### src/rtl/rr_stream_mux.sv
// rr_stream_mux: N-to-1 valid/ready stream mux (round-robin or fixed priority, optional forced select) with a registered output
// Ports:
//   clk, reset            clock, synchronous active-high reset
//   in_valid / in_ready   per-channel handshake; in_ready is one-hot or zero
//   data_bus              channel i at [i*DATA_BITS +: DATA_BITS]
//   force_en / force_sel  restrict arbitration to a single channel
//   out_valid / out_ready registered output handshake
//   out_data / out_sel    registered data and the index of the channel that supplied it
module rr_stream_mux #(
  parameter int SELECT_BIT = 2,
  parameter int DATA_BITS = 8,
  parameter bit RR_MODE = 1'b1
) (
  input  logic                                  clk,
  input  logic                                  reset,
  input  logic [(1<<SELECT_BIT)-1:0]            in_valid,
  output logic [(1<<SELECT_BIT)-1:0]            in_ready,
  input  logic [(1<<SELECT_BIT)*DATA_BITS-1:0]  data_bus,
  input  logic                                  force_en,
  input  logic [SELECT_BIT-1:0]                 force_sel,
  output logic                                  out_valid,
  input  logic                                  out_ready,
  output logic [DATA_BITS-1:0]                  out_data,
  output logic [SELECT_BIT-1:0]                 out_sel
);
  localparam int N = 1 << SELECT_BIT;
  logic [N-1:0] elig;
  logic [SELECT_BIT-1:0] base, win;
  logic load_en, take;
  logic out_valid_q, out_valid_d;
  logic [DATA_BITS-1:0] out_data_q, out_data_d;
  logic [SELECT_BIT-1:0] out_sel_q, out_sel_d, ptr_q, ptr_d;
  // Winner scan walks from the highest offset down so the last hit is the first eligible channel after base.
  always_comb begin
    elig = force_en ? in_valid & (N'(1) << force_sel) : in_valid;
    base = RR_MODE ? ptr_q : '0;
    win = '0;
    for (int k = N - 1; k >= 0; k--) win = elig[base + SELECT_BIT'(k)] ? base + SELECT_BIT'(k) : win;
    load_en = !out_valid_q || out_ready;
    take = load_en && |elig && !reset;
    in_ready = take ? N'(1) << win : '0;
    out_valid_d = load_en ? |elig : out_valid_q;
    out_data_d = take ? data_bus[win*DATA_BITS +: DATA_BITS] : out_data_q;
    out_sel_d = take ? win : out_sel_q;
    ptr_d = (take && RR_MODE) ? win + SELECT_BIT'(1) : ptr_q;
  end
  always_ff @(posedge clk) begin
    if (reset) begin
      out_valid_q <= 1'b0;
      out_data_q <= '0;
      out_sel_q <= '0;
      ptr_q <= '0;
    end else begin
      out_valid_q <= out_valid_d;
      out_data_q <= out_data_d;
      out_sel_q <= out_sel_d;
      ptr_q <= ptr_d;
    end
  end
  assign out_valid = out_valid_q;
  assign out_data = out_data_q;
  assign out_sel = out_sel_q;
endmodule
### config.mk
export PLATFORM = asap7
export DESIGN_NAME = rr_stream_mux
export DESIGN_NICKNAME = d
export VERILOG_FILES = /design/src/rtl/rr_stream_mux.sv
export SDC_FILE = /design/constraint.sdc
export NUM_CORES = 1
export LEC_CHECK = 0
export ABC_AREA = 0
export BUFFER_PORTS_ARGS = -buffer_cell BUFx4_ASAP7_75t_R
export CAP_MARGIN = 15
export CORE_ASPECT_RATIO = 0.9
export CORE_MARGIN = 1
export CORE_UTILIZATION = 53
export CORNER = BC
export DETAILED_ROUTE_END_ITERATION = 7
export PLACE_DENSITY = 0.85
export SLEW_MARGIN = 20
export SYNTH_ARGS = -nofsm -noshare
export SYNTH_HDL_FRONTEND = slang
export SYNTH_SLANG_ARGS = --single-unit
### constraint.sdc
# times in ps, capacitances in fF
create_clock -name clk -period 700 [get_ports clk]
set_input_delay 70 -clock clk [delete_from_list [all_inputs] [get_ports clk]]
set_output_delay 70 -clock clk [all_outputs]
set_load 1 [all_outputs]
## After elaboration in Yosys (flattened, before gate mapping)

Cells that the tools add are included.

| word-level totals | value |
|---|---|
| bits in registers | 13 |
| output and inout port bits | 15 |
| input port bits | 42 |
| logic and storage cells | 36 |

| cells by class | value |
|---|---|
| reduce and logical (&&, ||, !) cells | 6 |
| magnitude comparators | 4 |
| bitwise operators | 1 |
| mux-type cells | 14 |
| $add $sub $neg | 4 |
| shift operators | 3 |

Operator list:

| operator | count |
|---|---|
| indexed part select 32 x 6 -> 8 bit | 1 |
| less-than comparator 2 x 3 -> 1 bit (second input constant) | 4 |
| binary-select mux 1 bit (select 2 bit) | 4 |
| 2-to-1 mux 2 bit | 4 |
| 2-to-1 mux 4 bit | 2 |
| << shifter 1 x 2 -> 4 bit (first input constant) | 2 |
| adder 2 x 1 -> 2 bit (second input constant) | 2 |
| adder 2 bit (second input constant) | 2 |
| AND 4 bit | 1 |
| 2-to-1 mux 1 bit | 4 |
| OR reduction 4 bit | 1 |
| logical AND 1 bit | 2 |
| zero test 1 bit | 2 |
| logical OR 1 bit | 1 |

## Longest topological paths before layout

Gate-level depths: netlist of the first run.

| depth | value |
|---|---|
| word-level depth | 11 |
| gate-level depth with buffers | 10 |
| gate-level depth less buffers | 7 |

## Least setup slack after synthesis of the first run

Ideal clock, no wire load.

| timing path | value |
|---|---|
| path type | input to output |
| start point | in force_sel[1] |
| end point | out in_ready[2] |
| data arrival time | 231.6 ps |
| required time | 630.0 ps |
| stages | 10 |
| buffers on the path | 3 |
| slack | 398.4 ps |
| cells stage by stage | BUFx6f OAI21x1 AND2x4 OA211x2 OR4x1 AND3x2 BUFx6f BUFx12f AND2x2 AND2x2 |

| on the way | value |
|---|---|
| longest elaborated chain between the ends | 11 |
| elaborated cells on any way between the ends | 20 |
| classes of those cells | 2 x shift; 14 x mux; 1 x bitwise; 3 x reduce/logical |

RTL lines:

| what | line | RTL |
|---|---|---|
| from (decl) | 20 | `input logic [SELECT_BIT-1:0] force_sel,` |
| << shifter 1 x 2 -> 4 bit (*) | 35 | `elig = force_en ? in_valid & (N'(1) << force_sel) : in_valid;` |
| AND 4 bit (*) | 35 |  |
| 2-to-1 mux 4 bit (*) | 35 |  |
| binary-select mux 1 bit (select 2 bit) | 38 | `for (int k = N - 1; k >= 0; k--) win = elig[base + SELECT_BIT'(k)] ? base + SELECT_BIT'(k) : win;` |
| 2-to-1 mux 1 bit (not written as such) | 38 |  |
| 2-to-1 mux 2 bit (4 in a row) | 38 |  |
| << shifter 1 x 2 -> 4 bit | 41 | `in_ready = take ? N'(1) << win : '0;` |
| 2-to-1 mux 4 bit (*) | 41 |  |
| to (decl) | 17 | `output logic [(1<<SELECT_BIT)-1:0] in_ready,` |

Every way passes the cells marked *; elsewhere a longest branch is shown, timed or not. The select of a mux whose other input is x is not followed.

## Worst setup path in the final report of the first run

| timing path | value |
|---|---|
| start point | in force_en |
| end point | out in_ready[2] |

| on the way | value |
|---|---|
| longest elaborated chain between the ends | 9 |
| elaborated cells on any way between the ends | 18 |
| classes of those cells | 1 x shift; 14 x mux; 3 x reduce/logical |

RTL lines:

| what | line | RTL |
|---|---|---|
| from (decl) | 19 | `input logic force_en,` |
| 2-to-1 mux 4 bit (*) | 35 |  |
| binary-select mux 1 bit (select 2 bit) | 38 |  |
| 2-to-1 mux 1 bit (not written as such) | 38 |  |
| 2-to-1 mux 2 bit (4 in a row) | 38 |  |
| << shifter 1 x 2 -> 4 bit | 41 |  |
| 2-to-1 mux 4 bit (*) | 41 |  |

Marks and branches as above.

==> metrics.md, run 1 <==
| Metric | Value |
|---|---|
| RSZ-0062 raised after global routing | false |
| Vias per cell | 6.51 |
| Share of cells above drive strength 1 | 46.2% |
| Worst skew pair latency | 30 ps |
| #FFs+latches synth | 13 |
| Mapped Area | 19.8 um2 |
| Total gr overflow | 0 |
| Worst path buffer plus inverter count | 3 |
| Final Critical Period | 375 ps |
| Critical Path, Cell by Cell | BUFx4 > INVx1 > AO21x1 > AND2x2 > NOR2x1 > AO21x1 > NOR2x1 > AND2x2 > BUFx4 |
| Layout Nets | 264 |
| Fillers | 214 |
| First-pass GRT wire length | 686 um |
| GRT Overall Usage | 7.95% |
| Worst setup EP type | output pin |
| Max Root-Sink Buffers | 2 |
| CTS buffer count | 3 |
| CP Data Required Time | 630 ps |
| F_max | 2670 MHz |
| Synth warn | 1 |
| Vias in the first global route | 1669 |
| CP Max Fanout | 23 |
| DP Wirelength | 353 um |
| Final Max Tran Viols | 0 |
| IO buf count | 56 |
| Routability cong. | 0.468 |
| Mean Syn Cell Area | 0.113 um2 |
| Total nets after synthesis | 217 |
| DRC | 0 |
| CTS tree | done |
| Post-route ant nets | 0 |
| Drt pass-1 iters | 4 |
| Die width | 8.45 um |
| Status | completed |
| Fin Hold WS | 35.2 ps |
| Delay of the slowest critical-path stage | 81 ps |
| CP Launch Type | primary input |
| Clock Tree Root | BUFx2 |
| Final wirelength | 413 um |
| Crit path DAT | 305 ps |
| Seq/Total Area, Yosys | 19.1% |
| Leak Pwr | 14.9 nW |
| WL M2 | 157 um |
| Rel. slew slack | 48.1% |
| Detailed-route via count | 1711 |
| Crit Path Class | in2out |
| WL M4 | 41 um |
| # diodes | 0 |
| Setup TNS | 0 ps |
| Post-CTS Resized | 0 |
| Hold crit path type | reg2reg |
| Hold_buf cts | 0 |
| Die area | 65.9 um2 |
| Clock Skew | 1.67 ps |
| DR iter-0 viols | 44 |
| Pwr Total | 132 uW |
| Worst VDD drop | 1.55 mV |
| Max_cap viols | 0 |
| Pwr dens | 5100 nW/um2 |
| Die Height | 7.80 um |
| Distinct cells, synth | 27 |
| M3 WL | 186 um |
| Synthesis-to-finish area growth | 30.3% |
| Largest net degree at the start of global routing | 25 |
| CTS Sinks | 13 |
| Number of hold violations in the final report | 0 |
| IO Pins | 57 |
| Wire length per cell | 1.57 um |
| Initial Util | 54.9% |
| Final setup viols | 0 |
| Gate Count Post-Synth | 175 |
| Post-CTS setup buffer count | 0 |
| CTS clk-pin slew, worst paths | 18 ps |
| Slowest-stage cell, CP | AO21x1 |
| # rows | 21 |
| Tcrit/Tclk final | 53.6% |
| Crit-path leading delay family | compound AO/OA/AOI/OAI gates |
| Core area | 36.1 um2 |
| H-tree depth | 1 |
| Slew @ Worst Pin | 166 ps |
| End-of-flow core utilization | 71.5% |
-- stage by stage --
step	setup slack, ps	instance area [um2]	cells
2_1_floorplan	398	19.8	175
3_3_place_gp	331	25.3	258
3_5_place_dp	325	25.5	259
4_1_cts	325	25.8	263
5_1_grt	314	25.8	263
6_report	325	25.8	263
-- sequential cells by signal, summed over array words and instances (netlist names) --
name	cells
out_valid	1
out_data	8
base	2
out_sel	2
-- layout by cell type, fill, tap and decap left out --
cell,synthesis,routed
AND2x2,7,7
AND2x4,1,1
AND3x1,12,12
AND3x2,1,1
AO21x1,12,12
AO221x1,1,1
AO22x1,1,1
AO32x1,2,2
AOI211x1,1,1
AOI21x1,2,2
AOI22x1,8,8
BUFx12,0,1
BUFx2,10,4
BUFx4,0,56
DFFHQNx1,13,13
INVx1,28,28
NAND2x1,4,4
NOR2x1,5,5
OA211x2,10,10
OA21x2,11,11
OA31x2,8,8
OAI21x1,19,19
OR2x2,2,2
OR3x1,9,9
OR3x2,1,1
OR4x1,2,2
-- metal layers --
metal  up-vias  track usage [%]  share of wire [%]
M3         110             15.1                 45
M5           0             3.48                6.8
M6           0                0                  0
M2         862             17.7                 38
M1         709                -                  -
M7           -                0                  0
M4          30             2.71                9.9
-- synthesized netlist by cell type, drive strengths merged --
master  count  share of area, %
INV        28               6.2
OAI21      19                11
BUF        15               7.4
AND3       13               5.8
DFFHQN     13                19
AO21       12               5.3
OA21       11               5.7
OA211      10               5.9
OR3        10               4.5
AND2        8               3.8
AOI22       8               5.9
OA31        8               8.8
NOR2        5               2.2
NAND2       4               1.8
AO32        2               1.2
AOI21       2               1.2
OR2         2              0.88
OR4         2               1.0
AO221       1              0.74
AO22        1              0.66
AOI211      1              0.88
-- kinds of logic after synthesis --
| group | after synthesis | share of synthesized area, % |
|---|---|---|
| AOI/OAI and AO/OA | 75 | 47.4 |
| buffers and inverters | 43 | 13.5 |
| DFF | 13 | 19.1 |
| and+or+nand+nor | 44 | 20.0 |
-- report_power, final --
part | switching, mW | leakage (nW) | internal, mW
logic | 0.0341 | 12.6 | 0.0407
registers | 0.00476 | 2.05 | 0.0354
clock network | 0.00923 | 0.174 | 0.00760
total | 0.0481 | 14.9 | 0.0837
-- final cells by class --
cell class / instances / area, um2 / share of cell area (%)
well taps: 42 / 1.22 / 4.74
clock buffers: 4 / 0.292 / 1.13
repair buffers: 57 / 5.95 / 23.0
flip-flops and latches: 13 / 3.79 / 14.7
multi-input cells: 119 / 13.4 / 51.7
inverters: 28 / 1.22 / 4.74
-- worst paths after layout --
path	startpoint	to	slack [ps]	cells past startpoint
setup / recovery	force_en	in_ready[2]	325	9
hold / removal	out_sel[0]$_SDFFE_PP0P_	out_sel[0]$_SDFFE_PP0P_	35	1
setup reg to reg	base[0]$_SDFFE_PP0P_	out_data[5]$_SDFFE_PP0P_	440	7
hold reg to reg	out_sel[0]$_SDFFE_PP0P_	out_sel[0]$_SDFFE_PP0P_	35	1
Note: power is estimated with default switching activity, not from simulation.
==> inputs of run 2 (changes only) <==
--- a/config.mk
+++ b/config.mk
@@ -10,10 +10,10 @@
 export CAP_MARGIN = 15
 export CORE_ASPECT_RATIO = 0.9
 export CORE_MARGIN = 1
-export CORE_UTILIZATION = 53
+export CORE_UTILIZATION = 46
 export CORNER = BC
 export DETAILED_ROUTE_END_ITERATION = 7
-export PLACE_DENSITY = 0.85
+export PLACE_DENSITY = 0.78
 export SLEW_MARGIN = 20
 export SYNTH_ARGS = -nofsm -noshare
 export SYNTH_HDL_FRONTEND = slang
==> constraint.sdc (replaced) <==
# times in ps, capacitances in fF
create_clock -name clk -period 340 [get_ports clk]
set_input_delay 34 -clock clk [delete_from_list [all_inputs] [get_ports clk]]
set_output_delay 34 -clock clk [all_outputs]
set_load 1 [all_outputs]
==> run 2 against run 1 <==
  * Highest routed layer unchanged
  * Clock skew hardly changed
  * Hold slack got worse by 7.0 ps
  * Clock power is 110% higher
  * Sequential share of layout area is 0.12 points lower
  * Critical endpoint is now in_ready[0]
  * Worst setup slack got worse by 290 ps
  * Critical path depth fell by 1
  * Via count rose by 1.2%
==> metrics.md, run 2 (synthesized netlist as in run 1, its figures left out) <==
| Metric | Value |
|---|---|
| Layout Nets | 266 |
| Initial Util | 48.7% |
| Drt pass-1 iters | 2 |
| Share of cells above drive strength 1 | 46.6% |
| Fillers | 234 |
| Clock Tree Root | BUFx2 |
| DRC | 0 |
| RSZ-0062 raised after global routing | false |
| Footprint of the multi-input gates | 13.4 um2 |
| Max FFs per register | 8 |
| Hold crit path type | in2reg |
| Storage cell area | 3.79 um2 |
| Routability cong. | 0.464 |
| Largest net degree at the start of global routing | 25 |
| Slew @ Worst Pin | 75.9 ps |
| Pwr dens | 10400 nW/um2 |
| Tcrit/Tclk final | 90.0% |
| Final worst setup slack | 34.0 ps |
| Setup WS pre-CTS | 74.1 ps |
| Post-CTS Resized | 0 |
| Total gr overflow | 0 |
| Crit path DAT | 272 ps |
| Pwr Total | 271 uW |
| IO buf count | 56 |
| Worst skew pair latency | 30 ps |
| Wire length per cell | 1.62 um |
| Post-CTS setup buffer count | 0 |
| Clock Skew | 1.67 ps |
| CTS clk-pin slew, worst paths | 18 ps |
| GRT Overall Usage | 7.44% |
| CTS tree | done |
| CTS buffer count | 3 |
| DP Wirelength | 365 um |
| CP Data Required Time | 306 ps |
| # diodes | 0 |
| IO Pins | 57 |
| Vias per cell | 6.49 |
| Setup TNS | 0 ps |
| Crit Path Class | reg2out |
| Final Critical Period | 306 ps |
| DR iter-0 viols | 17 |
| Number of hold violations in the final report | 0 |
| Worst VDD drop | 3.10 mV |
| Max Root-Sink Buffers | 2 |
| Most frequent cells in the layout | 56 x BUFx4, 28 x INVx1, 19 x OAI21x1 |
| Die area | 73.4 um2 |
| # rows | 22 |
| Rel. slew slack | 76.3% |
| Worst setup EP type | output pin |
| Hold_buf cts | 0 |
| H-tree depth | 1 |
| Final setup viols | 0 |
| Final Max Tran Viols | 0 |
| Die Height | 8.23 um |
| CP Launch Type | flip-flop |
| Die width | 8.92 um |
| Leak Pwr | 15.0 nW |
| Most common cell after layout, fill and taps aside | BUFx4 |
| Core area | 40.7 um2 |
| Detailed-route via count | 1732 |
| F_max | 3270 MHz |
| Max_cap viols | 0 |
| Final wirelength | 432 um |
| First-pass GRT wire length | 715 um |
| Vias in the first global route | 1728 |
| CTS Sinks | 13 |
| Synthesis-to-finish area growth | 31.3% |
| CP Max Fanout | 19 |
| Post-route ant nets | 0 |
| Status | completed |
-- run 2: changes by cell type in the layout (fill, tap and decap cells not counted) --
cell	change
BUFx12	-1
BUFx10	+1
BUFx3	+2
-- run 2: final cells by class --
type,count,area share (%)
sequential,13,14.6
inverter,28,4.70
multi-input combinational,119,51.3
timing repair buffer,59,23.4
clock buffer,4,1.12
tap,44,4.93
-- run 2: critical path: stages, from the launching register on --
cell and delay, ps:
DFFHQNx1 52, INVx1 21, AND2x2 18, AO32x1 21
AO21x1 15, AND3x2 44, AND2x2 27, AND3x1 18
BUFx4 18
-- run 2: final timing paths --
path | depth (start not counted) | slack (ps) | to | from
worst max-delay path | 8 | 34 | in_ready[0] | base[0]$_SDFFE_PP0P_
worst min-delay path | 3 | 28 | out_valid$_SDFFE_PP0P_ | out_ready
worst max register to register | 8 | 100 | out_data[3]$_SDFFE_PP0P_ | base[0]$_SDFFE_PP0P_
worst min register to register | 1 | 35 | out_sel[0]$_SDFFE_PP0P_ | out_sel[0]$_SDFFE_PP0P_
-- run 2: report_power, final --
group	internal, mW	switching (mW)
logic	0.0825	0.0712
clock network	0.0157	0.0195
registers	0.0728	0.00960
-- run 2: layer usage --
layer  up-vias  routed length [um]  part of all wire, %  GRT usage [%]
M3          97                 199                   46           14.2
M2         887                 158                   37           15.8
M6           0                   0                    0              0
M4          35                  41                  9.5           2.62
M7           -                   0                    0              0
M1         713                   -                    -              -
M5           0                  32                  7.4           3.89
-- run 2: per-stage QoR --
| step | utilization [%] | cells | cell area (um2) | hold slack, ps |
|---|---|---|---|---|
| after floorplan | - | 175 | 19.8 | 34.1 |
| after global placement | 62.7 | 262 | 25.5 | 35.0 |
| after detailed placement | 63.2 | 263 | 25.7 | 35.4 |
| after CTS | 63.9 | 267 | 26.0 | 27.8 |
| after global routing | 63.9 | 267 | 26.0 | 26.5 |
| final | 63.9 | 267 | 26.0 | 28.2 |
